File: src/rtl/mdac_pkg.sv
// Shared types and constants for the mdac multiply/accumulate datapath.
package mdac_pkg;

  typedef enum logic [1:0] {
    IDLE = 2'd0,
    RUN  = 2'd1,
    DONE = 2'd2
  } state_e;

  localparam int unsigned DEFAULT_ACC_GUARD = 4;

  // Iteration counter width able to hold 0..width.
  function automatic int unsigned cnt_width(input int unsigned width);
    return $clog2(width + 1);
  endfunction

endpackage

File: src/rtl/mdac_reg.sv
// Width-parameterised register with load enable and async active-low clear,
// built one flip-flop per bit.
module mdac_reg #(
  parameter int unsigned Width = 8
) (
  input  logic             clk_i,
  input  logic             rst_ni,
  input  logic             en_i,
  input  logic [Width-1:0] d_i,
  output logic [Width-1:0] q_o
);

  for (genvar i = 0; i < Width; i++) begin : g_bit
    logic bit_q;

    always_ff @(posedge clk_i or negedge rst_ni) begin
      if (!rst_ni) begin
        bit_q <= 1'b0;
      end else if (en_i) begin
        bit_q <= d_i[i];
      end
    end

    assign q_o[i] = bit_q;
  end

endmodule

File: src/rtl/shift_add_mult.sv
// Sequential unsigned shift-and-add multiplier, one partial-product bit per clock,
// with an optional accumulate of each completed product.
module shift_add_mult
  import mdac_pkg::*;
#(
  parameter int unsigned WIDTH     = 8,
  parameter int unsigned ACC_GUARD = DEFAULT_ACC_GUARD
) (
  input  logic                           clk,
  input  logic                           reset_n,
  input  logic                           start,
  input  logic [WIDTH-1:0]               a,
  input  logic [WIDTH-1:0]               b,
  input  logic                           acc_en,
  input  logic                           acc_clr,
  output logic                           ready,
  output logic                           done,
  output logic [2*WIDTH-1:0]             product,
  output logic [2*WIDTH+ACC_GUARD-1:0]   acc,
  output logic                           acc_ovf
);

  localparam int unsigned PW = 2 * WIDTH;
  localparam int unsigned AW = PW + ACC_GUARD;
  localparam int unsigned CW = cnt_width(WIDTH);
  localparam logic [CW-1:0] LastCnt = CW'(WIDTH - 1);

  state_e          state_q;
  logic [CW-1:0]   count_q;
  logic            ready_q, done_q, acc_en_q, acc_ovf_q;

  logic [PW-1:0]    mcand_q, mcand_d, psum_q, psum_d, product_q;
  logic [WIDTH-1:0] mplier_q, mplier_d;
  logic [AW-1:0]    acc_q, acc_d;
  logic [AW:0]      acc_sum;
  logic             load, step, finish, acc_add, acc_wr;

  always_comb begin
    load    = (state_q == IDLE) && start;
    step    = (state_q == RUN);
    finish  = step && (count_q == LastCnt);
    acc_add = finish && acc_en_q;
    acc_wr  = acc_add || acc_clr;

    mcand_d  = load ? PW'(a) : (mcand_q << 1);
    mplier_d = load ? b : (mplier_q >> 1);
    psum_d   = load ? '0 : (mplier_q[0] ? psum_q + mcand_q : psum_q);

    // Clear wins over the old value but still lets the new product land.
    acc_sum = (acc_clr ? '0 : {1'b0, acc_q}) + (AW + 1)'(psum_d);
    acc_d   = acc_add ? acc_sum[AW-1:0] : '0;
  end

  mdac_reg #(.Width(PW)) u_mcand (
    .clk_i(clk), .rst_ni(reset_n), .en_i(load || step), .d_i(mcand_d), .q_o(mcand_q)
  );

  mdac_reg #(.Width(WIDTH)) u_mplier (
    .clk_i(clk), .rst_ni(reset_n), .en_i(load || step), .d_i(mplier_d), .q_o(mplier_q)
  );

  mdac_reg #(.Width(PW)) u_psum (
    .clk_i(clk), .rst_ni(reset_n), .en_i(load || step), .d_i(psum_d), .q_o(psum_q)
  );

  mdac_reg #(.Width(PW)) u_product (
    .clk_i(clk), .rst_ni(reset_n), .en_i(finish), .d_i(psum_d), .q_o(product_q)
  );

  mdac_reg #(.Width(AW)) u_acc (
    .clk_i(clk), .rst_ni(reset_n), .en_i(acc_wr), .d_i(acc_d), .q_o(acc_q)
  );

  always_ff @(posedge clk or negedge reset_n) begin
    if (!reset_n) begin
      state_q  <= IDLE;
      count_q  <= '0;
      ready_q  <= 1'b1;
      done_q   <= 1'b0;
      acc_en_q <= 1'b0;
    end else begin
      unique case (state_q)
        IDLE: begin
          if (start) begin
            state_q  <= RUN;
            count_q  <= '0;
            ready_q  <= 1'b0;
            acc_en_q <= acc_en;
          end
        end
        RUN: begin
          count_q <= count_q + 1'b1;
          if (count_q == LastCnt) begin
            state_q <= DONE;
            done_q  <= 1'b1;
          end
        end
        DONE: begin
          state_q <= IDLE;
          done_q  <= 1'b0;
          ready_q <= 1'b1;
        end
        default: begin
          state_q <= IDLE;
          done_q  <= 1'b0;
          ready_q <= 1'b1;
        end
      endcase
    end
  end

  always_ff @(posedge clk or negedge reset_n) begin
    if (!reset_n) begin
      acc_ovf_q <= 1'b0;
    end else if (acc_clr) begin
      acc_ovf_q <= 1'b0;
    end else if (acc_add && acc_sum[AW]) begin
      acc_ovf_q <= 1'b1;
    end
  end

  assign ready   = ready_q;
  assign done    = done_q;
  assign product = product_q;
  assign acc     = acc_q;
  assign acc_ovf = acc_ovf_q;

endmodule
File: config.mk
export PLATFORM = asap7
export DESIGN_NAME = shift_add_mult
export DESIGN_NICKNAME = d
export VERILOG_FILES = /design/src/rtl/mdac_pkg.sv /design/src/rtl/mdac_reg.sv /design/src/rtl/shift_add_mult.sv
export SDC_FILE = /design/constraint.sdc
export NUM_CORES = 1
export LEC_CHECK = 0
export BUFFER_PORTS_ARGS = -buffer_cell BUFx2_ASAP7_75t_R
export CAP_MARGIN = 20
export CORE_ASPECT_RATIO = 0.5
export CORE_MARGIN = 1
export CORE_UTILIZATION = 45
export CORNER = BC
export CTS_CLUSTER_DIAMETER = 40
export DETAILED_ROUTE_END_ITERATION = 10
export HOLD_SLACK_MARGIN = 5.0
export PLACE_DENSITY_LB_ADDON = 0.12
export SYNTH_ARGS = -nofsm -noshare
export SYNTH_HDL_FRONTEND = slang
export SYNTH_SLANG_ARGS = --single-unit
File: constraint.sdc
# times in ps, capacitances in fF
create_clock -name clk -period 1380 [get_ports clk]
set_input_delay 207 -clock clk [delete_from_list [all_inputs] [get_ports clk]]
set_output_delay 207 -clock clk [all_outputs]
set_load 1 [all_outputs]
Word level (Yosys, flattened, before mapping)
Cells that the tools add are included.

word-level totals
  register bits after elaboration = 86
  input bits = 21

cells by class
  reduce and logical (&&, ||, !) cells = 14
  $add $sub $neg = 3
  bitwise operators = 2
  mux-type cells = 17
  eq/ne operators = 4

operators with widths
  operator             number
  $mux 16              3
  $mux 20              2
  $add 20x16->21       1
  $add 16x16->16       1
  $reduce_and 2->1     5
  $mux 8               1
  $pmux 4 s2           1
  $add 4x1->4 const B  1
  $eq 4x3->1 const B   1
  $logic_and 1x1->1    4
  $mux 1               4
  $mux 2               2
  $mux 4               1
  $pmux 1 s2           2
  $pmux 2 s2           1
  $reduce_bool 2->1    2
  $eq 2x1->1 const B   1
  $logic_not 2->1      1
  $logic_or 1x1->1     2
  $ne 2x1->1 const B   1
  $ne 2x2->1 const B   1
  $not 1->1            2

Depth between registers and ports, before layout
Gate-level depths: netlist of the first run.

  depth after elaboration = 7
  mapped depth = 20
  gate-level depth less buffers = 18

By module
A second synthesis of the first run with hierarchy kept.

unflattened totals
  cells, all modules = 999
  area, all modules = 119.833 um2

by module, submodules not included
  module                   area each (um2)  instances  cells an instance  seq. area each (um2)
  shift_add_mult           65.872           1          599                3.791
  mdac_reg at u_mcand ...  11.300           3          84                 6.065
  mdac_reg at u_acc        14.201           1          105                7.582
  mdac_reg at u_mplier     5.861            1          43                 3.033

Worst setup path before layout of the first run
No wires, ideal clock.

  path type = input-to-reg
  start point = input acc_clr
  end point = register u_acc.g_bit[10].bit_q
  setup slack = 768.4 ps
  stages = 19
  arrival = 596.9 ps
  buffers on the path = 5
  data required time = 1365.3 ps
  cells stage by stage = BUFx2 > BUFx4f > BUFx2 > BUFx4f > OR2x2 > BUFx2 > FAx1 > INVx1 > FAx1 > FAx1 > AO31x2 > AO31x2 > OR3x1 > OA211x2 > OR2x2 > AO32x2 > XNOR2x1 > NAND2x1 > XNOR2x2

on the way
  cells in the longest elaborated chain, start to end = 3
  elaborated cells on any way between the ends = 4
  classes of those cells = add/sub (1); mux (2); reduce/logical (1)

ends and longest elaborated chain
  item                  RTL line              text
  start, declared       shift_add_mult.sv:15  input logic acc_clr,
  $mux 20               shift_add_mult.sv:50  acc_sum = (acc_clr ? '0 : {1'b0, acc_q}) + (AW + 1)'(psum_d);
  $add 20x16->21        shift_add_mult.sv:50
  $mux 20               shift_add_mult.sv:51  acc_d = acc_add ? acc_sum[AW-1:0] : '0;
  end signal, assigned  mdac_reg.sv:20        bit_q <= d_i[i];
  end, declared         mdac_reg.sv:14        logic bit_q;

Several ways; a longest one is shown, not always the timed one.
A chain may end at the register's enable or synchronous reset.

Worst setup path after layout of the first run
  start point = input start
  end point = register u_acc.g_bit[10].bit_q

on the way
  cells in the longest elaborated chain, start to end = 4

ends and longest elaborated chain
  item               RTL line              text
  start, declared    shift_add_mult.sv:11  input logic start,
  $logic_and 1x1->1  shift_add_mult.sv:39  load = (state_q == IDLE) && start;
  $mux 16            shift_add_mult.sv:47  psum_d = load ? '0 : (mplier_q[0] ? psum_q + mcand_q : psum_q);
  $add 20x16->21     shift_add_mult.sv:50
  $mux 20            shift_add_mult.sv:51

Every way passes these cells.

==> results.md, run 1 <==
* Status: finished clean
* GRT Residual Overflow at 0
* Clk sink count at 86
* Register area share after synthesis at 0.316
* Tcrit/Tclk final at 0.454
* VDD IR max at 1.82 mV
* Fin Setup TNS at 0 ps
* GRT busiest layer: M2
* Critical path type: in -> reg
* Nets at 859
* M2 layer usage reported by global route at 0.239
* M3 usage in global routing at 0.176
* Iteration-0 DRC Markers at 184
* DR WL/cell at 2.51 µm
* Share of layout cells above drive strength 1 at 0.324
* Clock power share at 0.089
* CTS Hold Bufs at 0
* Internal power at 0.434 mW
* Starting Density at 0.459
* Worst-Skew Late Latency at 47 ps
* Ports at 60
* Area delta synth->final at 5.30%
* Number of max-cap violations at 0
* GRT Total Usage at 0.0943
* Syn avg cell area at 0.134 µm²
* Synth warn at 1
* Worst path required time at 1409 ps
* Primary FF master, synth: DFFASRHQNx1
* Worst path arrival time at 656 ps
* Core Area at 225 µm²
* Routed Antenna Nets at 0
* Die height at 12.7 µm
* Critical Path Start Type: primary input
* M4 usage at 0.0293
* RSZ-0062 raised after global routing: false
* Vias per cell at 8.00
* Worst hold path depth at 1
* Clock tree buffer depth at 2
* # resized after CTS at 0
* FF-to-FF Start: u_mplier.g_bit[0].bit_q
* Buffers added on ports at 59
* Die Footprint at 297 µm²
* Worst-margin pin slew at 231 ps
* CP Launch Point: start
* Combinational cell fraction of total power at 0.669
* Final hold vios at 0
* Reg-to-reg slack, setup at 770 ps
* Drt drc at 0
* Synth cell types at 44
* Endpoints failing setup at 0
* Vias in the first global route at 6359
* Via count at 7336
* Power Density at 7530 mW/mm²
* Num CTS Buffers at 9
* Rows at 39
* Tmin final at 626 ps
* N_diodes at 0
* FF/Latch Area at 32.6 µm²
* Worst-path clk slew at 14 ps
* Post-Route WL at 2300 µm
* Critical Path End: u_acc.g_bit[10].bit_q
* Worst setup EP type: flop
* Sw power at 0.383 mW
* Largest net degree at the start of global routing at 65
* Crit-path max FO at 28
* Post-Synthesis Cells at 771
* H-tree depth at 3
* Leak pwr at 59.1 nW
* Hold Path Class: reg -> reg
* Flop pwr share at 0.242
* Fmax at 1600 MHz
* Die Width at 23.4 µm
* Clock root buffer: BUFx8
* # fillers at 1192
* CTS tree: built
* Post-DP HPWL at 1670 µm
* Post-CTS Setup Bufs at 0
* RePlAce Congestion at 0.570
* First-pass GRT wire length at 3510 µm
* Max Slew Vio Count at 0
* Post-synth ARST share at 1.00
* Yosys reg bits at 86
* Netlist Area Pre-Place at 103 µm²
* Multi-input gate area at 59.9 µm²
* R2R Path End: u_acc.g_bit[10].bit_q
* Switching Fraction at 0.469
* First-pass iteration count of the detailed router at 4
* Slew headroom at 0.278
* Skew final at 5.73 ps
* Worst reg2reg path depth at 15
* WHS at 38.2 ps
[Yosys cell counts (5+ instances only)]
cell type	number	area share
AO221x1	8	0.011
BUFx2	83	0.059
NAND2x1	35	0.030
AO32x1	12	0.014
OA21x2	31	0.031
NAND3x1	6	0.0093
DFFASRHQNx1	86	0.32
OAI21x1	15	0.017
BUFx4f	9	0.010
NOR2x1	43	0.036
AND4x1	12	0.012
AND2x2	34	0.029
MAJx2	14	0.018
XNOR2x2	30	0.047
AOI22x1	17	0.024
OR3x1	24	0.020
AND3x1	21	0.018
AO31x2	7	0.016
AOI211x1	7	0.012
AO21x1	56	0.048
OR4x1	13	0.013
NOR3x1	5	0.0078
OAI22x1	20	0.028
XOR2x2	20	0.031
OR2x2	34	0.029
OA211x2	10	0.011
INVx1	70	0.030
AOI21x1	10	0.011
[placed cells by master (no fill, tap or decap), types with 5 or more instances in the layout]
cell	instances
AND2x2	34
AND3x1	21
AND4x1	12
AO21x1	56
AO221x1	8
AO31x2	7
AO32x1	12
AOI211x1	7
AOI21x1	10
AOI22x1	17
BUFx2	60
BUFx8	9
DFFASRHQNx1	86
INVx1	70
MAJx2	14
NAND2x1	35
NAND3x1	6
NOR2x1	43
NOR3x1	5
OA211x2	10
OA21x2	31
OAI21x1	15
OAI22x1	20
OR2x2	34
OR3x1	24
OR4x1	13
TIEHIx1	86
XNOR2x2	30
XOR2x2	20
[layout make-up]
class	instances	share of cell area
inverters	70	0.0282
multi-input cells	519	0.551
repair buffers	62	0.0442
clock inverters	6	0.00524
well taps	78	0.0210
flip-flops and latches	86	0.300
clock buffers	10	0.0152
tie cells	86	0.0346
[cell families (layout without fill, tap and decap cells)]
| group | Yosys count | count (layout) | share of synthesized area |
|---|---|---|---|
| buf+inv | 165 | 148 | 0.103 |
| flops | 86 | 86 | 0.316 |
| compound gates | 212 | 212 | 0.257 |
| other cells | 1 | 86 | 0.000424 |
| fa+ha+maj | 18 | 18 | 0.0257 |
| xor+xnor | 54 | 54 | 0.0846 |
| simple gates | 235 | 235 | 0.213 |
[layer usage]
metal	part of all wire	wire length, µm	up-vias
M7	0	0	-
M6	0	0	0
M5	0.017	40	0
M4	0.089	205	52
M3	0.46	1060	418
M2	0.43	996	4213
M1	-	-	2653
[worst max-delay path, stage by stage]
cell and delay [ps]:
BUFx2 17, NAND3x1 75, NAND2x1 26, OR3x1 29, FAx1 17, INVx1 12, FAx1 30, FAx1 30
AO31x2 23, AO31x2 19, OR3x1 23, OA211x2 29, OR2x2 18, AO32x2 32, XNOR2x1 18, NAND2x1 10
XNOR2x2 26
[per-stage QoR]
step | instance area [µm²] | total power, mW | instances | util | setup WS, ps
6_report | 109 | 0.817 | 917 | 0.483 | 754
5_1_grt | 109 | 0.847 | 917 | 0.483 | 742
4_1_cts | 109 | 0.818 | 917 | 0.483 | 763
3_5_place_dp | 106 | 0.745 | 901 | 0.473 | 717
3_3_place_gp | 106 | 0.741 | 900 | 0.472 | 722
2_1_floorplan | 107 | 0.699 | 856 | - | 768
[flip-flops by register name, summed over array words and instances (netlist names)]
| signal | cells |
|---|---|
| u_product.g_bit.bit_q | 16 |
| u_acc.g_bit.bit_q | 20 |
| ready | 1 |
| u_mplier.g_bit.bit_q | 8 |
| u_mcand.g_bit.bit_q | 16 |
| done | 1 |
| acc_en_q | 1 |
| u_psum.g_bit.bit_q | 16 |
| acc_ovf | 1 |
| state_q | 2 |
| count_q | 4 |
[how the worst min path moves through the flow]
stage                                 start                 endpoint  slack (ps)
global placement    u_mplier.g_bit[1].bit_q  u_mplier.g_bit[1].bit_q          38
global route        u_mplier.g_bit[2].bit_q  u_mplier.g_bit[2].bit_q          39
finish              u_mplier.g_bit[2].bit_q  u_mplier.g_bit[2].bit_q          38
detailed placement  u_mplier.g_bit[6].bit_q  u_mplier.g_bit[6].bit_q          38
floorplan           u_mplier.g_bit[1].bit_q  u_mplier.g_bit[1].bit_q          36
CTS                 u_mplier.g_bit[2].bit_q  u_mplier.g_bit[2].bit_q          38
[power by group through the flow]
stage                     registers, mW  logic [mW]  clock network (mW)
after global routing              0.201       0.569              0.0774
after global placement            0.201       0.540                   0
after detailed placement          0.199       0.546                   0
after CTS                         0.197       0.547              0.0745
after floorplan                   0.160       0.540                   0
final                             0.198       0.547              0.0730
Note: power is estimated with default switching activity, not from simulation.
==> run 2: changes to the inputs <==
==> constraint.sdc (replaced) <==
# times in ps, capacitances in fF
create_clock -name clk -period 600 [get_ports clk]
set_input_delay 90 -clock clk [delete_from_list [all_inputs] [get_ports clk]]
set_output_delay 90 -clock clk [all_outputs]
set_load 1 [all_outputs]
==> run 2 against run 1 <==
Compared with the run above:
- critical path depth stayed put
- highest routed layer unchanged
- global-route usage decreased by 0.11 points
- register-to-register slack worse by 640 ps
- power is 130% higher
- non-clock buffer count up 6
- sequential share of layout area decreased by 0.18 points
- core utilization up 0.29 points
- clock-buffer cell count did not move
- combinational power increased by 130%
- hold slack worse by 0.070 ps
- cell count rose by 0.65%
- via count fell by 1.3%
- largest power group unchanged
==> results.md, run 2 (synthesized netlist as in run 1, its figures left out) <==
* CTS Hold Bufs at 0 (unchanged)
* Reg with most FFs: u_acc.g_bit.bit_q
* Iteration-0 DRC Markers at 209 (+14%)
* First-pass GRT wire length at 3510 µm (about the same)
* Worst-margin pin slew at 223 ps (-8.00 ps)
* Drt drc at 0 (unchanged)
* Share of layout cells above drive strength 1 at 0.329 (+0.00480)
* Nets at 865 (+0.70%)
* Worst reg2reg path depth at 17 (+2)
* Clock root buffer: BUFx8
* GRT Residual Overflow at 0 (unchanged)
* H-tree depth at 3 (unchanged)
* Via count at 7238 (-1.3%)
* Die height at 12.7 µm (unchanged)
* # resized after CTS at 0 (unchanged)
* Area delta synth->final at 5.94%
* Ports at 60 (unchanged)
* N_diodes at 0 (unchanged)
* Worst setup margin at 133 ps (-620 ps)
* Total design power at 1.88 mW (+130%)
* VDD IR max at 4.78 mV (+160%)
* RSZ-0062 raised after global routing: false
* Endpoints failing setup at 0 (unchanged)
* Clock tree buffer depth at 2 (unchanged)
* Hold Path Class: reg -> reg
* Most frequent cells in the layout: DFFASRHQNx1, TIEHIx1, INVx1, BUFx2, AO21x1
* Tcrit/Tclk final at 0.778
* DR WL/cell at 2.46 µm (-2.2%)
* Post-CTS Setup Bufs at 0 (unchanged)
* RePlAce Congestion at 0.554 (-2.9%)
* Starting Density at 0.459 (unchanged)
* Routed Antenna Nets at 0 (unchanged)
* GRT Total Usage at 0.0933 (-0.00107)
* First-pass iteration count of the detailed router at 2 (-2)
* Max Slew Vio Count at 0 (unchanged)
* Worst setup EP type: flop
* FF-to-FF Start: u_psum.g_bit[0].bit_q
* Tmin final at 467 ps
* Num CTS Buffers at 9 (unchanged)
* Number of max-cap violations at 0 (unchanged)
* Min-Delay Endpoint: u_mplier.g_bit[1].bit_q
* Die Footprint at 297 µm² (unchanged)
* Worst-path clk slew at 14 ps (about the same)
* Vias in the first global route at 6443 (+1.3%)
* Crit-path max FO at 5 (-82%)
* Worst hold path depth at 1 (unchanged)
* Reg-to-reg slack, setup at 133 ps (-636 ps)
* Worst Min Path Start: u_mplier.g_bit[1].bit_q
* Status: finished clean
* CTS tree: built
* Slew headroom at 0.303 (+0.0250)
* Worst path required time at 629 ps (-780 ps)
* Skew final at 3.01 ps (-2.72 ps)
* Largest net degree at the start of global routing at 57 (-12%)
* Worst path arrival time at 496 ps (-160 ps)
* Rows at 39 (unchanged)
* Pre-CTS setup slack at 124 ps (-593 ps)
* Leak pwr at 59.2 nW (+0.19%)
* Post-DP HPWL at 1680 µm (+0.76%)
* Largest register FFs at 20 (unchanged)
* Post-Route WL at 2270 µm (-1.6%)
* Fin Setup TNS at 0 ps (unchanged)
* Buffers added on ports at 59 (unchanged)
* Clk sink count at 86 (unchanged)
* Vias per cell at 7.84 (-2.0%)
* R2R Path End: u_acc.g_bit[10].bit_q
* Critical Path Start Type: flop
* # fillers at 1225 (+2.8%)
* Power Density at 17200 mW/mm² (+130%)
* Fmax at 2140 MHz
* Core Area at 225 µm² (unchanged)
* Die Width at 23.4 µm (unchanged)
* FF/Latch Area at 32.6 µm² (unchanged)
* Critical path type: reg -> reg
* Final hold vios at 0 (unchanged)
* Multi-input gate area at 59.9 µm² (unchanged)
* Worst-Skew Late Latency at 44 ps (-4 ps)
* WHS at 38.1 ps (-0.0698 ps)
* CP Launch Point: u_psum.g_bit[0].bit_q
-- run 2: routing by layer --
layer / GRT usage / up-vias / wire length [µm]
M7: 0 / - / 0
M6: 0 / 0 / 0
M5: 0.0178 / 0 / 39
M4: 0.0266 / 45 / 191
M3: 0.174 / 382 / 1040
M2: 0.239 / 4145 / 993
M1: - / 2666 / -
-- run 2: through the flow --
stage | util | instance area [µm²] | instances
detailed placement | 0.475 | 107 | 907
floorplan | - | 107 | 856
global placement | 0.475 | 107 | 907
finish | 0.486 | 109 | 923
CTS | 0.486 | 109 | 923
global route | 0.486 | 109 | 923
-- run 2: critical path, cell delays in order, from the launching register on --
cell	delay (ps)
DFFASRHQNx1	53
OR2x2	23
FAx1	21
XNOR2x2	30
NAND2x1	15
XOR2x2	33
NAND2x1	13
FAx1	33
FAx1	30
AO31x2	23
AO31x2	19
OR3x1	23
OA211x2	30
OR2x2	18
AO32x2	32
XNOR2x1	18
NAND2x1	10
XNOR2x2	25
-- run 2: how the worst max path moves through the flow --
stage,slack [ps],cells past startpoint,end
finish,133,17,u_acc.g_bit[10].bit_q
global route,122,18,u_acc.g_bit[10].bit_q
floorplan,105,19,u_acc.g_bit[10].bit_q
CTS,135,18,u_acc.g_bit[10].bit_q
global placement,129,17,u_acc.g_bit[10].bit_q
detailed placement,124,17,u_acc.g_bit[10].bit_q
-- run 2: cell type report --
type	count	share of cell area
clock inverter	6	0.00761
multi-input combinational	519	0.548
tie	86	0.0344
sequential	86	0.298
timing repair buffer	68	0.0466
tap	78	0.0208
clock buffer	10	0.0160
inverter	70	0.0280
-- run 2: where the power goes --
group,internal (mW),switching [mW],leakage (nW)
combinational,0.607,0.656,47.7
clock,0.0835,0.0919,2.01
sequential,0.309,0.129,9.50
